[config.mk]
export PLATFORM = asap7
export DESIGN_NAME = uart_rx_fsm_flat
export DESIGN_NICKNAME = d
export VERILOG_FILES = /design/src/rtl/uart_pkg.sv /design/src/rtl/uart_rx_fsm_if.sv /design/src/rtl/uart_rx_sampler.sv /design/src/rtl/uart_rx_fsm.sv /design/src/flat_wrapper.sv
export SDC_FILE = /design/constraint.sdc
export NUM_CORES = 1
export LEC_CHECK = 0
export ABC_AREA = 0
export BUFFER_PORTS_ARGS = -buffer_cell BUFx2_ASAP7_75t_R
export CORE_AREA = 1.2 1.2 10.7 12.8
export CORNER = TC
export CTS_CLUSTER_DIAMETER = 20
export DETAILED_ROUTE_END_ITERATION = 7
export DIE_AREA = 0 0 11.9 14
export PLACE_DENSITY = 0.6
export SLEW_MARGIN = 20
export SYNTH_ARGS = -nofsm -noshare
export SYNTH_HDL_FRONTEND = slang
export SYNTH_SLANG_ARGS = --single-unit
[constraint.sdc]
# times in ps, capacitances in fF
create_clock -name clk -period 500 [get_ports clk]
set_input_delay 100 -clock clk [delete_from_list [all_inputs] [get_ports clk]]
set_output_delay 100 -clock clk [all_outputs]
set_load 5 [all_outputs]
[src/rtl/uart_pkg.sv]
// Shared UART definitions: FSM state encoding (common with the TX side) and data-width decode.
package uart_pkg;

    typedef enum logic [2:0] {
        IDLE   = 3'd0,
        START  = 3'd1,
        DATA   = 3'd2,
        PARITY = 3'd3,
        STOP_1 = 3'd4,
        STOP_2 = 3'd5
    } state_t;

    // num_data encodes data bits as DATA_BITS_MIN + num_data
    localparam int DATA_BITS_MIN = 5;

endpackage

[src/rtl/uart_rx_fsm_if.sv]
// Receive-side output port: one byte plus error flags offered under a valid/ready handshake.
interface uart_rx_fsm_if #(
    parameter int DATA_W = 8
);
    // A byte transfers on any clock edge where valid and ready are both high.
    // The producer holds valid, data and flags stable until that transfer.
    logic              valid;
    logic              ready;
    logic [DATA_W-1:0] data;
    logic              parity_err;
    logic              frame_err;
    logic              overrun;

    modport master (
        output valid, data, parity_err, frame_err, overrun,
        input  ready
    );

    modport slave (
        input  valid, data, parity_err, frame_err, overrun,
        output ready
    );
endinterface

[src/rtl/uart_rx_sampler.sv]
// Oversampling tick counter: strobes at the mid-start point (half) or once per bit period (full).
module uart_rx_sampler #(
    parameter int OSR = 16
) (
    input  logic clk,
    input  logic rst,
    input  logic tick,
    input  logic clear,
    input  logic half,
    output logic strobe
);
    localparam int CW = $clog2(OSR);

    logic [CW-1:0] cnt;
    logic [CW-1:0] limit;

    assign limit  = half ? CW'(OSR / 2 - 1) : CW'(OSR - 1);
    assign strobe = tick & ~clear & (cnt == limit);

    always_ff @(posedge clk) begin
        if (rst || clear) begin
            cnt <= '0;
        end else if (tick) begin
            cnt <= strobe ? '0 : cnt + 1'b1;
        end
    end
endmodule

[src/rtl/uart_rx_fsm.sv]
// UART receive controller: start detect, 5..8 data bits LSB-first, optional even parity, 1/2 stop bits.
// Define RX_SYNC_EN to pass rx through a 2-flop synchronizer (adds 2 clk of line latency).
module uart_rx_fsm
    import uart_pkg::*;
#(
    parameter int OSR    = 16,
    parameter int DATA_W = 8
) (
    input  logic               clk,
    input  logic               rst,
    input  logic               tick,
    input  logic               rx,
    input  logic [1:0]         num_data,
    input  logic               parity,
    input  logic               stop_2,
    uart_rx_fsm_if.master      bus,
    output state_t             dbg_state
);
    localparam logic [2:0] S_IDLE   = 3'd0;
    localparam logic [2:0] S_START  = 3'd1;
    localparam logic [2:0] S_DATA   = 3'd2;
    localparam logic [2:0] S_PARITY = 3'd3;
    localparam logic [2:0] S_STOP_1 = 3'd4;
    localparam logic [2:0] S_STOP_2 = 3'd5;

    logic              rx_s;
    logic [2:0]        state;
    logic [2:0]        bit_cnt;
    logic [2:0]        last_bit;
    logic [1:0]        num_data_s;
    logic              parity_s;
    logic              stop_2_s;
    logic [DATA_W-1:0] shift;
    logic              par_err_r;
    logic              frm_err_r;
    logic              strobe;
    logic              done;
    logic              frame_next;
    logic              valid_q;
    logic [DATA_W-1:0] data_q;
    logic              perr_q;
    logic              ferr_q;
    logic              overrun_q;

`ifdef RX_SYNC_EN
    logic [1:0] sync;
    always_ff @(posedge clk) begin
        if (rst) sync <= 2'b11;
        else     sync <= {sync[0], rx};
    end
    assign rx_s = sync[1];
`else
    assign rx_s = rx;
`endif

    uart_rx_sampler #(.OSR(OSR)) u_sampler (
        .clk    (clk),
        .rst    (rst),
        .tick   (tick),
        .clear  (state == S_IDLE),
        .half   (state == S_START),
        .strobe (strobe)
    );

    assign last_bit   = 3'(DATA_BITS_MIN - 1) + {1'b0, num_data_s};
    assign done       = strobe & (((state == S_STOP_1) & ~stop_2_s) | (state == S_STOP_2));
    // A low level on either stop bit marks the frame bad
    assign frame_next = ((state == S_STOP_2) & frm_err_r) | ~rx_s;

    always_ff @(posedge clk) begin
        if (rst) begin
            state      <= S_IDLE;
            bit_cnt    <= '0;
            num_data_s <= '0;
            parity_s   <= 1'b0;
            stop_2_s   <= 1'b0;
            shift      <= '0;
            par_err_r  <= 1'b0;
            frm_err_r  <= 1'b0;
        end else if (tick) begin
            case (state)
                S_IDLE: begin
                    if (!rx_s) begin
                        state      <= S_START;
                        num_data_s <= num_data;
                        parity_s   <= parity;
                        stop_2_s   <= stop_2;
                        shift      <= '0;
                        bit_cnt    <= '0;
                        par_err_r  <= 1'b0;
                        frm_err_r  <= 1'b0;
                    end
                end
                S_START: if (strobe) state <= rx_s ? S_IDLE : S_DATA;
                S_DATA: begin
                    if (strobe) begin
                        shift[bit_cnt] <= rx_s;
                        bit_cnt        <= bit_cnt + 3'd1;
                        if (bit_cnt == last_bit) state <= parity_s ? S_PARITY : S_STOP_1;
                    end
                end
                S_PARITY: begin
                    if (strobe) begin
                        par_err_r <= (^shift) ^ rx_s;
                        state     <= S_STOP_1;
                    end
                end
                S_STOP_1: begin
                    if (strobe) begin
                        frm_err_r <= ~rx_s;
                        state     <= stop_2_s ? S_STOP_2 : S_IDLE;
                    end
                end
                S_STOP_2: if (strobe) state <= S_IDLE;
                default:  state <= S_IDLE;
            endcase
        end
    end

    // Output register: a new byte always wins; losing an unaccepted byte pulses overrun
    always_ff @(posedge clk) begin
        if (rst) begin
            valid_q   <= 1'b0;
            data_q    <= '0;
            perr_q    <= 1'b0;
            ferr_q    <= 1'b0;
            overrun_q <= 1'b0;
        end else begin
            overrun_q <= 1'b0;
            if (done) begin
                valid_q   <= 1'b1;
                data_q    <= shift;
                perr_q    <= par_err_r;
                ferr_q    <= frame_next;
                overrun_q <= valid_q & ~bus.ready;
            end else if (valid_q && bus.ready) begin
                valid_q <= 1'b0;
            end
        end
    end

    assign bus.valid      = valid_q;
    assign bus.data       = data_q;
    assign bus.parity_err = perr_q;
    assign bus.frame_err  = ferr_q;
    assign bus.overrun    = overrun_q;
    assign dbg_state      = state_t'(state);
endmodule

[src/flat_wrapper.sv]
// flat-port wrapper written by rule: the top's interface ports become plain ports
module uart_rx_fsm_flat import uart_pkg::*;
#(
    parameter int OSR    = 16,
    parameter int DATA_W = 8
)
  (clk, rst, tick, rx, num_data, parity, stop_2, dbg_state, bus_valid, bus_data, bus_parity_err, bus_frame_err, bus_overrun, bus_ready);
  uart_rx_fsm_if #(.DATA_W(DATA_W)) bus_i ();
  input  logic clk;
  input  logic rst;
  input  logic tick;
  input  logic rx;
  input  logic [1:0] num_data;
  input  logic parity;
  input  logic stop_2;
  output state_t dbg_state;
  output wire logic [$bits(bus_i.valid)-1:0] bus_valid;
  output wire logic [$bits(bus_i.data)-1:0] bus_data;
  output wire logic [$bits(bus_i.parity_err)-1:0] bus_parity_err;
  output wire logic [$bits(bus_i.frame_err)-1:0] bus_frame_err;
  output wire logic [$bits(bus_i.overrun)-1:0] bus_overrun;
  input wire logic [$bits(bus_i.ready)-1:0] bus_ready;
  assign bus_valid = bus_i.valid;
  assign bus_data = bus_i.data;
  assign bus_parity_err = bus_i.parity_err;
  assign bus_frame_err = bus_i.frame_err;
  assign bus_overrun = bus_i.overrun;
  assign bus_i.ready = bus_ready;
  uart_rx_fsm #(.OSR(OSR), .DATA_W(DATA_W)) u_core (.clk(clk), .rst(rst), .tick(tick), .rx(rx), .num_data(num_data), .parity(parity), .stop_2(stop_2), .bus(bus_i), .dbg_state(dbg_state));
endmodule
---- Word level (Yosys, flattened, before mapping) ----
Index checks and enable logic that the tools add are counted.
storage, ports and cells
  register bits ........................... 36
  RAM bits ................................ 0
  input port bits ......................... 9
  latch bits .............................. 0
  bits in read-only memories .............. 0
  output and inout bits ................... 15
  memories ................................ 0
operators by class
  eq/ne operators ......................... 14
  add/sub/neg operators ................... 3
  $mul .................................... 0
  order comparisons ....................... 2
  mux-type cells .......................... 29
  bitwise logic cells ..................... 14
  reductions and logical operators ........ 15
  shift operators ......................... 0
  divide/modulo/power cells ............... 0
operator list
  operator                                                                       count
  3-bit 2-to-1 mux                                                               11
  3-bit case mux with 6 select lines                                             1
  8-bit 2-to-1 mux                                                               2
  8-bit case mux with 2 select lines                                             1
  2-bit by 1-bit != test with 1-bit output (second input constant)               6
  4-bit AND reduction                                                            3
  8-bit bitwise mux                                                              1
  4-bit 2-to-1 mux                                                               2
  8-bit AND reduction                                                            1
  2-bit nonzero test                                                             4
  8-bit parity                                                                   1
  1-bit AND                                                                      6
  3-bit by 2-bit equality test with 1-bit output (second input constant)         2
  3-bit equality test (second input constant)                                    2
  1-bit 2-to-1 mux                                                               6
  3-bit case mux with 2 select lines                                             1
  1-bit NOT                                                                      5
  4-bit by 1-bit adder with 4-bit output (second input constant)                 1
  4-bit equality test                                                            1
  3-bit by 4-bit less-than comparator with 1-bit output (second input constant)  1
  1-bit case mux with 2 select lines                                             2
  3-bit by 1-bit adder with 3-bit output (second input constant)                 1
  3-bit by 2-bit adder with 3-bit output (first input constant)                  1
  1-bit demux with 3-bit select                                                  1
  other kinds (12)                                                               14

---- Longest topological paths before layout ----
Gate-level depths: netlist of the first run.
  depth in word-level cells ............... 7
  depth in mapped cells ................... 7
  gate-level depth less buffers ........... 5

---- Cells and area by module ----
Synthesis of the first run repeated with hierarchy kept, for this count alone.
unflattened totals
  cells, all modules ...................... 224
  area total of the unflattened synthesis .. 28.533 µm²
modules (own cells, without submodules)
  module           instances  cells each  sequential area each (µm²)  area each (µm²)
  uart_rx_fsm      1          197         9.331                       25.092
  uart_rx_sampler  1          27          1.166                       3.441

---- Worst setup path before layout of the first run ----
Ideal clock, no wire load.
  path kind ............................... input port to flip-flop
  start ................................... input port tick
  end ..................................... register u_core.shift[0]
  setup time .............................. 21.6 ps
  path slack .............................. 228.0 ps
  arrival ................................. 250.4 ps
  cell stages on the path ................. 5
  required time ........................... 478.4 ps
  cells stage by stage .................... INVx1 > OR4x1 > OR3x1 > OR3x2 > OAI22x1
on the way
  longest elaborated chain between the ends .. 4
ends and longest elaborated chain
  what                                                       RTL line               RTL
  from (decl)                                                flat_wrapper.sv:11     input logic tick;
  1-bit AND (2 in series)                                    uart_rx_sampler.sv:18  assign strobe = tick & ~clear & (cnt == limit);
  2-bit by 1-bit != test with 1-bit output (no source line)  -
  4-bit AND reduction (no source line) *                     -
  to (signal, indexed assignment)                            uart_rx_fsm.sv:97      shift[bit_cnt] <= rx_s;
  to (decl)                                                  uart_rx_fsm.sv:33      logic [DATA_W-1:0] shift;
Mark *: on every way between the ends. The rest lies on a longest branch, timed or not.
A chain may end at the register's enable or synchronous reset.

---- Final worst setup path of the first run ----
  start ................................... register u_core.state[1] (netlist: u_core.dbg_state[1])
  end ..................................... output port dbg_state[1]
RTL lines
  what                    RTL line            RTL
  from (decl)             uart_rx_fsm.sv:27   logic [2:0] state;
  from (signal assigned)  uart_rx_fsm.sv:94   S_START: if (strobe) state <= rx_s ? S_IDLE : S_DATA;
  from (signal assigned)  uart_rx_fsm.sv:99   if (bit_cnt == last_bit) state <= parity_s ? S_PARITY : S_STOP_1;
  from (signal assigned)  uart_rx_fsm.sv:111  state <= stop_2_s ? S_STOP_2 : S_IDLE;
  to (decl)               flat_wrapper.sv:16  output state_t dbg_state;
No word-level cell between the ends.

==> results of run 1 <==
per-stage QoR:
stage | cells | power, mW
floorplan | 249 | 0.221
global placement | 338 | 0.225
detailed placement | 338 | 0.225
CTS | 345 | 0.276
global route | 345 | 0.285
finish | 345 | 0.275
power groups by stage:
| stage | clock [mW] | combinational [mW] | sequential (mW) |
|---|---|---|---|
| 3_5_place_dp | 0 | 0.108 | 0.117 |
| 3_3_place_gp | 0 | 0.108 | 0.117 |
| 2_1_floorplan | 0 | 0.113 | 0.107 |
| 4_1_cts | 0.0550 | 0.108 | 0.113 |
| 5_1_grt | 0.0574 | 0.113 | 0.114 |
| 6_report | 0.0536 | 0.108 | 0.113 |
worst reg2reg max path: stages (launching register included):
cell	delay, ps
DFFHQNx1	110
NAND3x2	43
AND4x1	48
AND3x4	50
NAND2x1	44
OA211x2	47
cells by family after synthesis:
group / count (synthesis) / synth area share
compound gates: 67 / 0.247
simple gates: 80 / 0.251
buf+inv: 54 / 0.109
flops: 36 / 0.332
xor+xnor: 12 / 0.0609
path summary, 6_finish.rpt:
kind / endpoint / slack (ps) / from / cells after the start
worst max-delay path: dbg_state[1] / 150 / u_core.dbg_state[1] / 3
worst min-delay path: u_core.shift[6] / 69 / u_core.shift[6] / 2
worst max register to register: u_core.bus.data[1] / 153 / u_core.dbg_state[0] / 5
worst min register to register: u_core.shift[6] / 69 / u_core.shift[6] / 2
final cells by class:
class	count	area, µm²
tap	84	2.45
multi-input combinational	159	17.6
timing repair buffer	24	1.76
sequential	36	10.5
inverter	35	1.62
clock buffer	7	0.744
fill	512	72.4
synthesized netlist by cell type:
master and instances:
DFFHQNx1 36, BUFx4f 1, BUFx3 2, AND2x2 2, OR5x1 1, BUFx2 11, AND3x1 16, OR3x1 9
BUFx6f 5, AND5x1 2, AOI21x1 1, AO31x2 1, OAI21x1 6, AOI211x1 3, NAND3x1 1, NAND2x1 13
OR2x2 11, OA21x2 5, AO21x1 17, OR4x1 3, OA211x2 25, XNOR2x2 8, AND3x4 1, AND5x2 1
INVx4 1, INVx2 1, NAND3x2 1, INVx1 32, AND4x1 6, INVx3 1, OAI22x1 9, XOR2x2 4
OR3x2 2, NOR3x1 1, NOR2x1 10
state kept, by name (all words and copies together) (netlist names):
register	flops
u_core.dbg_state	3
u_core.shift	8
u_core.bus.parity_err	1
u_core.par_err_r	1
u_core.parity_s	1
u_core.stop_2_s	1
u_core.frm_err_r	1
u_core.bus.frame_err	1
u_core.bus.valid	1
u_core.bus.overrun	1
u_core.bus.data	8
u_core.num_data_s	2
u_core.u_sampler.cnt	4
u_core.bit_cnt	3
routing by layer:
layer,vias up,track usage
M7,-,0
M5,0,0.0157
M4,15,0.0174
M2,1134,0.0900
M6,0,0
M1,880,-
M3,101,0.0866
==> impl_summary.log, run 1 <==
INFO  metric die_area = 167 µm²
INFO  metric final_cell_area = 34.7 µm²
INFO  metric clockRootBuffer = BUFx4
INFO  metric clock_sinks = 36
INFO  metric die_width = ~12 µm
INFO  metric internal_power = between 0.15 and 0.2 mW
INFO  metric cts_hold_buf = 0
INFO  metric timing.final.crit_share = 0.701
INFO  metric grt_pass1_wl = 925 µm
INFO  metric fin_nets = 270
INFO  metric fin_crit = about 350 ps
INFO  metric first_global_vias = 1971
INFO  metric grt_setup_unrepaired = no
INFO  metric synth.top_cells.by_area = DFFHQNx1, OA211x2, AO21x1, AND3x1, INVx1
INFO  metric worst-slew-pin-transition = 150 ps
INFO  metric place_congestion = roughly 0.53
INFO  metric dpl-instance-area = 34.0 µm²
INFO  metric maxUsedRoutingLayer = M5
INFO  metric numPortBuffers = 23
INFO  metric crit_path_top_delay_cell = DFFHQNx1
INFO  metric seq_power_share = 0.412
INFO  metric critPathKind = reg -> out
INFO  metric gr-total-overflow = 0
INFO  metric overall_routed_net_length = between 500 and 600 µm
INFO  metric clkPwrFrac = 0.195
INFO  metric detail_route.first_pass.iterations = 2
INFO  metric clock_tree.buffer_depth = 2
INFO  metric chipHeight = about 14 µm
INFO  metric area_delta_synth_final = 9.93%
INFO  metric critPathTopFamily = buffers and inverters
INFO  metric setup_viol_count_final = 0
INFO  metric critical_path.max_stage_delay = 83 ps
INFO  metric power_frac_comb = 0.393
INFO  metric grt_max_degree = 23
INFO  metric timing.final.hold_violations = 0
INFO  metric slew_headroom = 0.531
INFO  metric p_switching = approximately 0.10 mW
INFO  metric route.m3.wl = about 290 µm
INFO  metric postLayoutSetupSlackWorst = 150 ps
INFO  metric worstSkewPairLatency = between 50 and 60 ps
INFO  metric worstHoldPathType = reg -> reg
INFO  metric timing.final.max_slew_violations = 0
INFO  metric cts_resized = 0
INFO  metric antenna_violating_nets_left = 0
INFO  metric global_route.usage.total = 0.0431
INFO  metric max_cap_viol_count = 0
INFO  metric initialDrtViolationCount = 52
INFO  metric mostFrequentLayoutCells = DFFHQNx1, INVx1, OA211x2
INFO  metric drc = 0
INFO  metric startpoint_type = flop
INFO  metric power.leakage = 31.2 nW
INFO  metric drt-vias-per-instance = ~6
INFO  metric h-tree-depth = 2
INFO  metric path_max_fanout = 17
INFO  metric wl_m4 = 48 µm
INFO  metric cp-end-kind = output pin
INFO  metric place_worst_setup_slack = about 160 ps
INFO  metric crit_chain = BUFx3 -> INVx2 -> BUFx2
INFO  metric achievable-frequency = about 2900 MHz
INFO  metric vias = between 2000 and 2500
INFO  metric post-synth-top-area-cell = DFFHQNx1
INFO  metric placeableCoreArea = about 110 µm²
INFO  metric post_synth_instance_area = around 32 µm²
INFO  metric post_detailed_placement_half_perimeter_wirelength = ~430 µm
INFO  metric layout-drive-gt1-share = 0.364
INFO  metric post_syn_area_per_cell = between 0.1 and 0.15 µm²
INFO  metric start_util = 0.295
INFO  metric final_util = 0.324
INFO  metric run_status = completed
INFO  metric cp_num_buf_inv = 3
INFO  metric crit_arrival = between 200 and 300 ps
INFO  metric hold_slack = between 60 and 70 ps
INFO  metric crit_required = 400 ps
INFO  metric switching_share = 0.381
INFO  metric yosys_register_bits = 36
INFO  metric clk_transition_reported_paths = 21 ps
INFO  metric route.layer.m2.wl = between 200 and 250 µm
INFO  metric ios = 24
INFO  metric synth_cell_types = 35
INFO  metric numCtsBuffers = 5
INFO  metric number_of_rows_created_at_floorplan = between 40 and 50
INFO  metric vdd_ir_drop_max = 1.70 mV
INFO  metric cts_setup_buffers = 0
INFO  metric layout_commonest_cell = DFFHQNx1
INFO  metric wire_per_inst = ~1.7 µm
INFO  metric synthCells = between 200 and 250
INFO  metric tritoncts_clock_tree = built
INFO  metric synth-warning-count = 1
INFO  metric fin_worst_skew = 3.26 ps
INFO  metric antenna_cells = 0
INFO  metric synthDominantCellAreaShare = 0.332
INFO  metric fin_tns_setup = 0 ps
INFO  metric power.density_cell_area = between 7000 and 8000 nW/µm²
INFO  metric synth_seq_area_share = 0.332
INFO  metric syn_nets = roughly 260
(Power assumes the default switching activity.)
==> run 2: changes to the inputs <==
Settings changed: PLACE_DENSITY 0.6 to 0.61.
Clock period 500 ps to 320 ps, I/O delays scaled along.
==> run 2 against run 1 <==
Compared with the run above:
- sequential share of layout area shrank 0.74 points
- final area grew 2.5%
- critical path depth grew 3
==> impl_summary.log, run 2 (synthesis results as in run 1) <==
INFO  metric run_status = completed
INFO  metric clockRootBuffer = BUFx4
INFO  metric dpl-instance-area = 34.8 µm² (+2.6%)
INFO  metric wire_per_inst = 1.63 µm (-2.3%)
INFO  metric setup_viol_count_final = 0 (unchanged)
INFO  metric startpoint_type = flop
INFO  metric seq_power_share = 0.372 (-0.040)
INFO  metric antenna_violating_nets_left = 0 (unchanged)
INFO  metric seqCellArea = 10.5 µm² (unchanged)
INFO  metric fin_crit = 302 ps
INFO  metric vdd_ir_drop_max = 3.26 mV (+92%)
INFO  metric max_cap_viol_count = 0 (unchanged)
INFO  metric multi_input_area = 17.6 µm² (unchanged)
INFO  metric critPathTopFamily = simple AND/OR/NAND/NOR gates
INFO  metric clkPwrFrac = 0.190 (-0.005)
INFO  metric vias = 2093 (-1.7%)
INFO  metric area_delta_synth_final = 12.7%
INFO  metric layout-drive-gt1-share = 0.387 (+0.0235)
INFO  metric critPathKind = reg -> reg
INFO  metric fin_worst_skew = 3.05 ps (-0.204 ps)
INFO  metric timing.final.crit_share = 0.942
INFO  metric antenna_cells = 0 (unchanged)
INFO  metric gr-total-overflow = 0 (unchanged)
INFO  metric die_width = 11.9 µm (unchanged)
INFO  metric fin_tns_setup = 0 ps (unchanged)
INFO  metric mostFrequentLayoutCells = DFFHQNx1, INVx1, OA211x2
INFO  metric overall_routed_net_length = 579 µm (+0.52%)
INFO  metric crit_arrival = 345 ps (+95 ps)
INFO  metric final_cell_area = 35.6 µm² (+2.5%)
INFO  metric post_detailed_placement_half_perimeter_wirelength = 447 µm (+3.8%)
INFO  metric worstSkewPairLatency = 55 ps (about the same)
INFO  metric clk_transition_reported_paths = 22 ps (about the same)
INFO  metric grt_setup_unrepaired = no
INFO  metric drt-vias-per-instance = 5.90 (-4.5%)
INFO  metric p_switching = 0.167 mW (+59%)
INFO  metric grt_pass1_wl = 962 µm (+4.0%)
INFO  metric hold_start = bus_ready
INFO  metric internal_power = 0.276 mW (+62%)
INFO  metric switching_share = 0.377 (-0.00390)
INFO  metric cts_hold_buf = 0 (unchanged)
INFO  metric timing.final.hold_violations = 0 (unchanged)
INFO  metric detail_route.first_pass.iterations = 4 (+2)
INFO  metric power.density_cell_area = 12500 nW/µm² (+57%)
INFO  metric crit_chain = NAND3x2 -> AND4x1 -> AND3x4 -> BUFx3 -> AO21x1 -> OA211x2
INFO  metric clock_sinks = 36 (unchanged)
INFO  metric ios = 24 (unchanged)
INFO  metric worst_setup_path_startpoint = u_core.dbg_state[2]
INFO  metric slew_headroom = 0.733 (+0.202)
INFO  metric filler_cell_count = 517 (+0.98%)
INFO  metric first_global_vias = 2036 (+3.3%)
INFO  metric h-tree-depth = 2 (unchanged)
INFO  metric drc = 0 (unchanged)
INFO  metric crit_path_top_delay_cell = DFFHQNx1
INFO  metric cts_resized = 0 (unchanged)
INFO  metric clock_tree.buffer_depth = 2 (unchanged)
INFO  metric critical_path.max_stage_delay = 80 ps (-3 ps)
INFO  metric grt_max_degree = 16 (-30%)
INFO  metric initialDrtViolationCount = 70 (+35%)
INFO  metric start_util = 0.295 (unchanged)
INFO  metric cts_setup_buffers = 0 (unchanged)
INFO  metric placeableCoreArea = 107 µm² (unchanged)
INFO  metric crit_required = 364 ps (-36 ps)
INFO  metric power.leakage = 32.8 nW (+5.1%)
INFO  metric fin_nets = 280 (+3.7%)
INFO  metric worst-slew-pin-transition = 85.4 ps (-64.7 ps)
INFO  metric achievable-frequency = 3320 MHz
INFO  metric die_area = 167 µm² (unchanged)
INFO  metric timing.final.max_slew_violations = 0 (unchanged)
INFO  metric place_congestion = 0.524 (-1.1%)
INFO  metric cp_num_buf_inv = 1 (-2)
INFO  metric layout_commonest_cell = DFFHQNx1
INFO  metric final_util = 0.332 (+0.00816)
INFO  metric chipHeight = 14 µm (unchanged)
INFO  metric path_max_fanout = 12 (-5)
INFO  metric power_frac_comb = 0.438 (+0.045)
INFO  metric number_of_rows_created_at_floorplan = 42 (unchanged)
INFO  metric worstHoldPathType = in -> reg
INFO  metric numPortBuffers = 23 (unchanged)
INFO  metric cp-end-kind = flop
INFO  metric global_route.usage.total = 0.0443 (+0.00123)
INFO  metric tritoncts_clock_tree = built
INFO  metric numCtsBuffers = 5 (unchanged)
INFO  metric critical_path.reg2reg.startpoint = u_core.dbg_state[2]
-- run 2: changes by cell type in the layout (fill, tap and decap cells not counted) --
cell   previous run  this run
BUFx3             1        11
-- run 2: routing by layer --
layer	vias to the layer above	global-route usage	routed length [µm]
M1	900	-	-
M4	14	0.0183	50
M6	0	0	0
M2	1094	0.0963	224
M7	-	0	0
M5	0	0.0138	15
M3	85	0.0875	289
-- run 2: through the flow --
step                      hold WS (ps)  power, mW  setup slack (ps)  cells
after floorplan                   67.0      0.345              49.6    249
after global placement            68.8      0.364              22.1    348
after detailed placement          69.0      0.365              17.6    348
after CTS                         34.9      0.445              19.0    355
after global routing              33.8      0.459              7.53    355
final                             35.7      0.443              18.5    355
-- run 2: path summary, 6_finish.rpt --
check                                          end  slack, ps  depth (start not counted)
worst max-delay path            u_core.bus.data[6]         18                          6
worst min register to register    u_core.bus.valid         69                          2
worst max register to register  u_core.bus.data[6]         18                          6
worst min-delay path              u_core.bus.valid         36                          3
-- run 2: power by group through the flow --
stage,Combinational [mW],Clock [mW],Sequential [mW]
2_1_floorplan,0.177,0,0.168
3_3_place_gp,0.194,0,0.171
3_5_place_dp,0.194,0,0.171
4_1_cts,0.194,0.0856,0.165
5_1_grt,0.204,0.0900,0.166
6_report,0.194,0.0843,0.165
-- run 2: worst min-delay path: stages --
cell and delay, ps:
BUFx2 14, OR2x2 18, AOI21x1 8
-- run 2: area by class of cell --
cell class | count | share of cell area
multi-input cells | 159 | 0.496
flip-flops and latches | 36 | 0.295
repair buffers | 34 | 0.0741
well taps | 84 | 0.0688
inverters | 35 | 0.0455
clock buffers | 7 | 0.0209
==> run 3: changes to the inputs <==
Settings changed: PLACE_DENSITY 0.61 to not set.
==> run 3 against run 2 <==
Compared with the run above:
- cell count grew 0.56%
- critical path type unchanged
- final area is 0.57% higher
- utilization grew 0.19 points
- count of clock-buffer cells in the layout is the same
- highest routed layer unchanged
- largest power group unchanged
- flip-flop and latch count stayed put
- clock power grew 8.7%
- global-route usage about the same
==> impl_summary.log, run 3 (synthesis results as in run 1) <==
INFO  metric crit_required = 365 ps (about the same)
INFO  metric cp-end-kind = flop
INFO  metric chipHeight = 14 µm (unchanged)
INFO  metric drt-vias-per-instance = 6.06 (+2.8%)
INFO  metric power.density_cell_area = 12600 nW/µm² (+1.1%)
INFO  metric max_cap_viol_count = 0 (unchanged)
INFO  metric overall_routed_net_length = 582 µm (+0.52%)
INFO  metric start_util = 0.295 (unchanged)
INFO  metric vdd_ir_drop_max = 3.17 mV (-2.8%)
INFO  metric global_route.usage.total = 0.0438 (-0.000440)
INFO  metric cts_resized = 0 (unchanged)
INFO  metric antenna_violating_nets_left = 0 (unchanged)
INFO  metric post_detailed_placement_half_perimeter_wirelength = 460 µm (+2.9%)
INFO  metric slew_headroom = 0.736 (+0.00261)
INFO  metric mostFrequentLayoutCells = DFFHQNx1, INVx1, OA211x2
INFO  metric numCtsBuffers = 5 (unchanged)
INFO  metric startpoint_type = flop
INFO  metric gr-total-overflow = 0 (unchanged)
INFO  metric tritoncts_clock_tree = built
INFO  metric vias = 2163 (+3.3%)
INFO  metric antenna_cells = 0 (unchanged)
INFO  metric worstHoldPathType = in -> reg
INFO  metric cts_hold_buf = 0 (unchanged)
INFO  metric fin_crit = 301 ps (-0.546 ps)
INFO  metric layout-drive-gt1-share = 0.392 (+0.00449)
INFO  metric clk_transition_reported_paths = 23 ps (about the same)
INFO  metric h-tree-depth = 2 (unchanged)
INFO  metric placeableCoreArea = 107 µm² (unchanged)
INFO  metric numPortBuffers = 23 (unchanged)
INFO  metric first_global_vias = 2033 (-0.15%)
INFO  metric number_of_rows_created_at_floorplan = 42 (unchanged)
INFO  metric worst-slew-pin-transition = 84.6 ps (-0.835 ps)
INFO  metric grt_max_degree = 16 (unchanged)
INFO  metric worstSkewPairLatency = 55 ps (about the same)
INFO  metric timing.final.crit_share = 0.941 (-0.00171)
INFO  metric hold_start = rst
INFO  metric fin_worst_skew = 3.24 ps (+0.192 ps)
INFO  metric setup_viol_count_final = 0 (unchanged)
INFO  metric detail_route.first_pass.iterations = 2 (-2)
INFO  metric setup.reg_to_reg.worst_slack = 19 ps (about the same)
INFO  metric hold_path_depth = 2 (-1)
INFO  metric area_delta_synth_final = 13.3%
INFO  metric timing.final.max_slew_violations = 0 (unchanged)
INFO  metric drc = 0 (unchanged)
INFO  metric grt_setup_unrepaired = no
INFO  metric die_area = 167 µm² (unchanged)
INFO  metric hold-path-endpoint = u_core.bus.valid
INFO  metric power.leakage = 33.2 nW (+1.2%)
INFO  metric fin_tns_setup = 0 ps (unchanged)
INFO  metric die_width = 11.9 µm (unchanged)
INFO  metric path_max_fanout = 12 (unchanged)
INFO  metric fin_nets = 281 (+0.36%)
INFO  metric achievable-frequency = 3320 MHz (+0.18%)
INFO  metric initialDrtViolationCount = 40 (-43%)
INFO  metric cts_setup_buffers = 0 (unchanged)
INFO  metric clock_sinks = 36 (unchanged)
INFO  metric clockRootBuffer = BUFx4
INFO  metric r2r-end = u_core.bus.data[6]
INFO  metric worst_r2r_path_depth = 6 (unchanged)
INFO  metric filler_cell_count = 518 (+0.19%)
INFO  metric run_status = completed
INFO  metric critical_path.reg2reg.startpoint = u_core.dbg_state[2]
INFO  metric critPathKind = reg -> reg
INFO  metric timing.final.hold_violations = 0 (unchanged)
INFO  metric layout_commonest_cell = DFFHQNx1
INFO  metric ios = 24 (unchanged)
INFO  metric clock_tree.buffer_depth = 2 (unchanged)
INFO  metric hold_slack = 30.4 ps (-5.34 ps)
INFO  metric place_congestion = 0.535 (+2.0%)
INFO  metric grt_pass1_wl = 950 µm (-1.2%)
INFO  metric wire_per_inst = 1.63 µm (about the same)
INFO  metric crit_arrival = 346 ps (about the same)
==> run 3: worst max-delay path, cell delays in order, from the launching register on <==
cell	delay (ps)
DFFHQNx1	80
NAND3x2	37
AND4x1	46
AND3x4	42
BUFx3	34
AO21x1	22
OA211x2	26
==> run 3: worst max-delay path by stage <==
stage                              startpoint                 end  slack (ps)  cells after the start
after floorplan           u_core.dbg_state[2]     u_core.shift[0]          50                      5
after CTS                 u_core.dbg_state[2]  u_core.bus.data[6]          22                      6
final                     u_core.dbg_state[2]  u_core.bus.data[6]          19                      6
after global routing      u_core.dbg_state[2]  u_core.bus.data[5]          12                      6
after global placement    u_core.dbg_state[2]  u_core.bus.data[2]          22                      6
after detailed placement  u_core.dbg_state[2]  u_core.bus.data[6]          19                      6
==> run 3: metrics by stage <==
step | power, mW | instances | area (µm²) | utilization | setup slack (ps)
floorplan | 0.345 | 249 | 31.6 | - | 49.6
global placement | 0.365 | 349 | 34.9 | 0.326 | 21.8
detailed placement | 0.365 | 349 | 34.9 | 0.326 | 18.6
CTS | 0.452 | 357 | 35.8 | 0.334 | 21.6
global route | 0.467 | 357 | 35.8 | 0.334 | 11.6
finish | 0.451 | 357 | 35.8 | 0.334 | 19.0
==> run 3: power by group <==
group          switching (mW)  internal (mW)  leakage [nW]
registers              0.0151          0.150          7.91
clock network          0.0459         0.0456          1.05
logic                   0.108         0.0864          24.2
==> run 3: cell type report <==
cell class                      instances  area, µm²  share of cell area
Tap cell                               84       2.45              0.0684
Sequential cell                        36       10.5               0.293
Inverter                               35       1.62              0.0452
Multi-Input combinational cell        159       17.6               0.493
Clock buffer                            7      0.787              0.0220
Timing Repair Buffer                   35       2.73              0.0762
Clock inverter                          1     0.0729             0.00204
==> run 3: routing by layer <==
layer	GRT usage	share of wire	up-vias	routed length (µm)
M1	-	-	903	-
M2	0.0910	0.38	1155	224
M3	0.0901	0.50	90	292
M4	0.0186	0.082	15	48
M5	0.0133	0.029	0	17
M6	0	0	0	0
M7	0	0	-	0
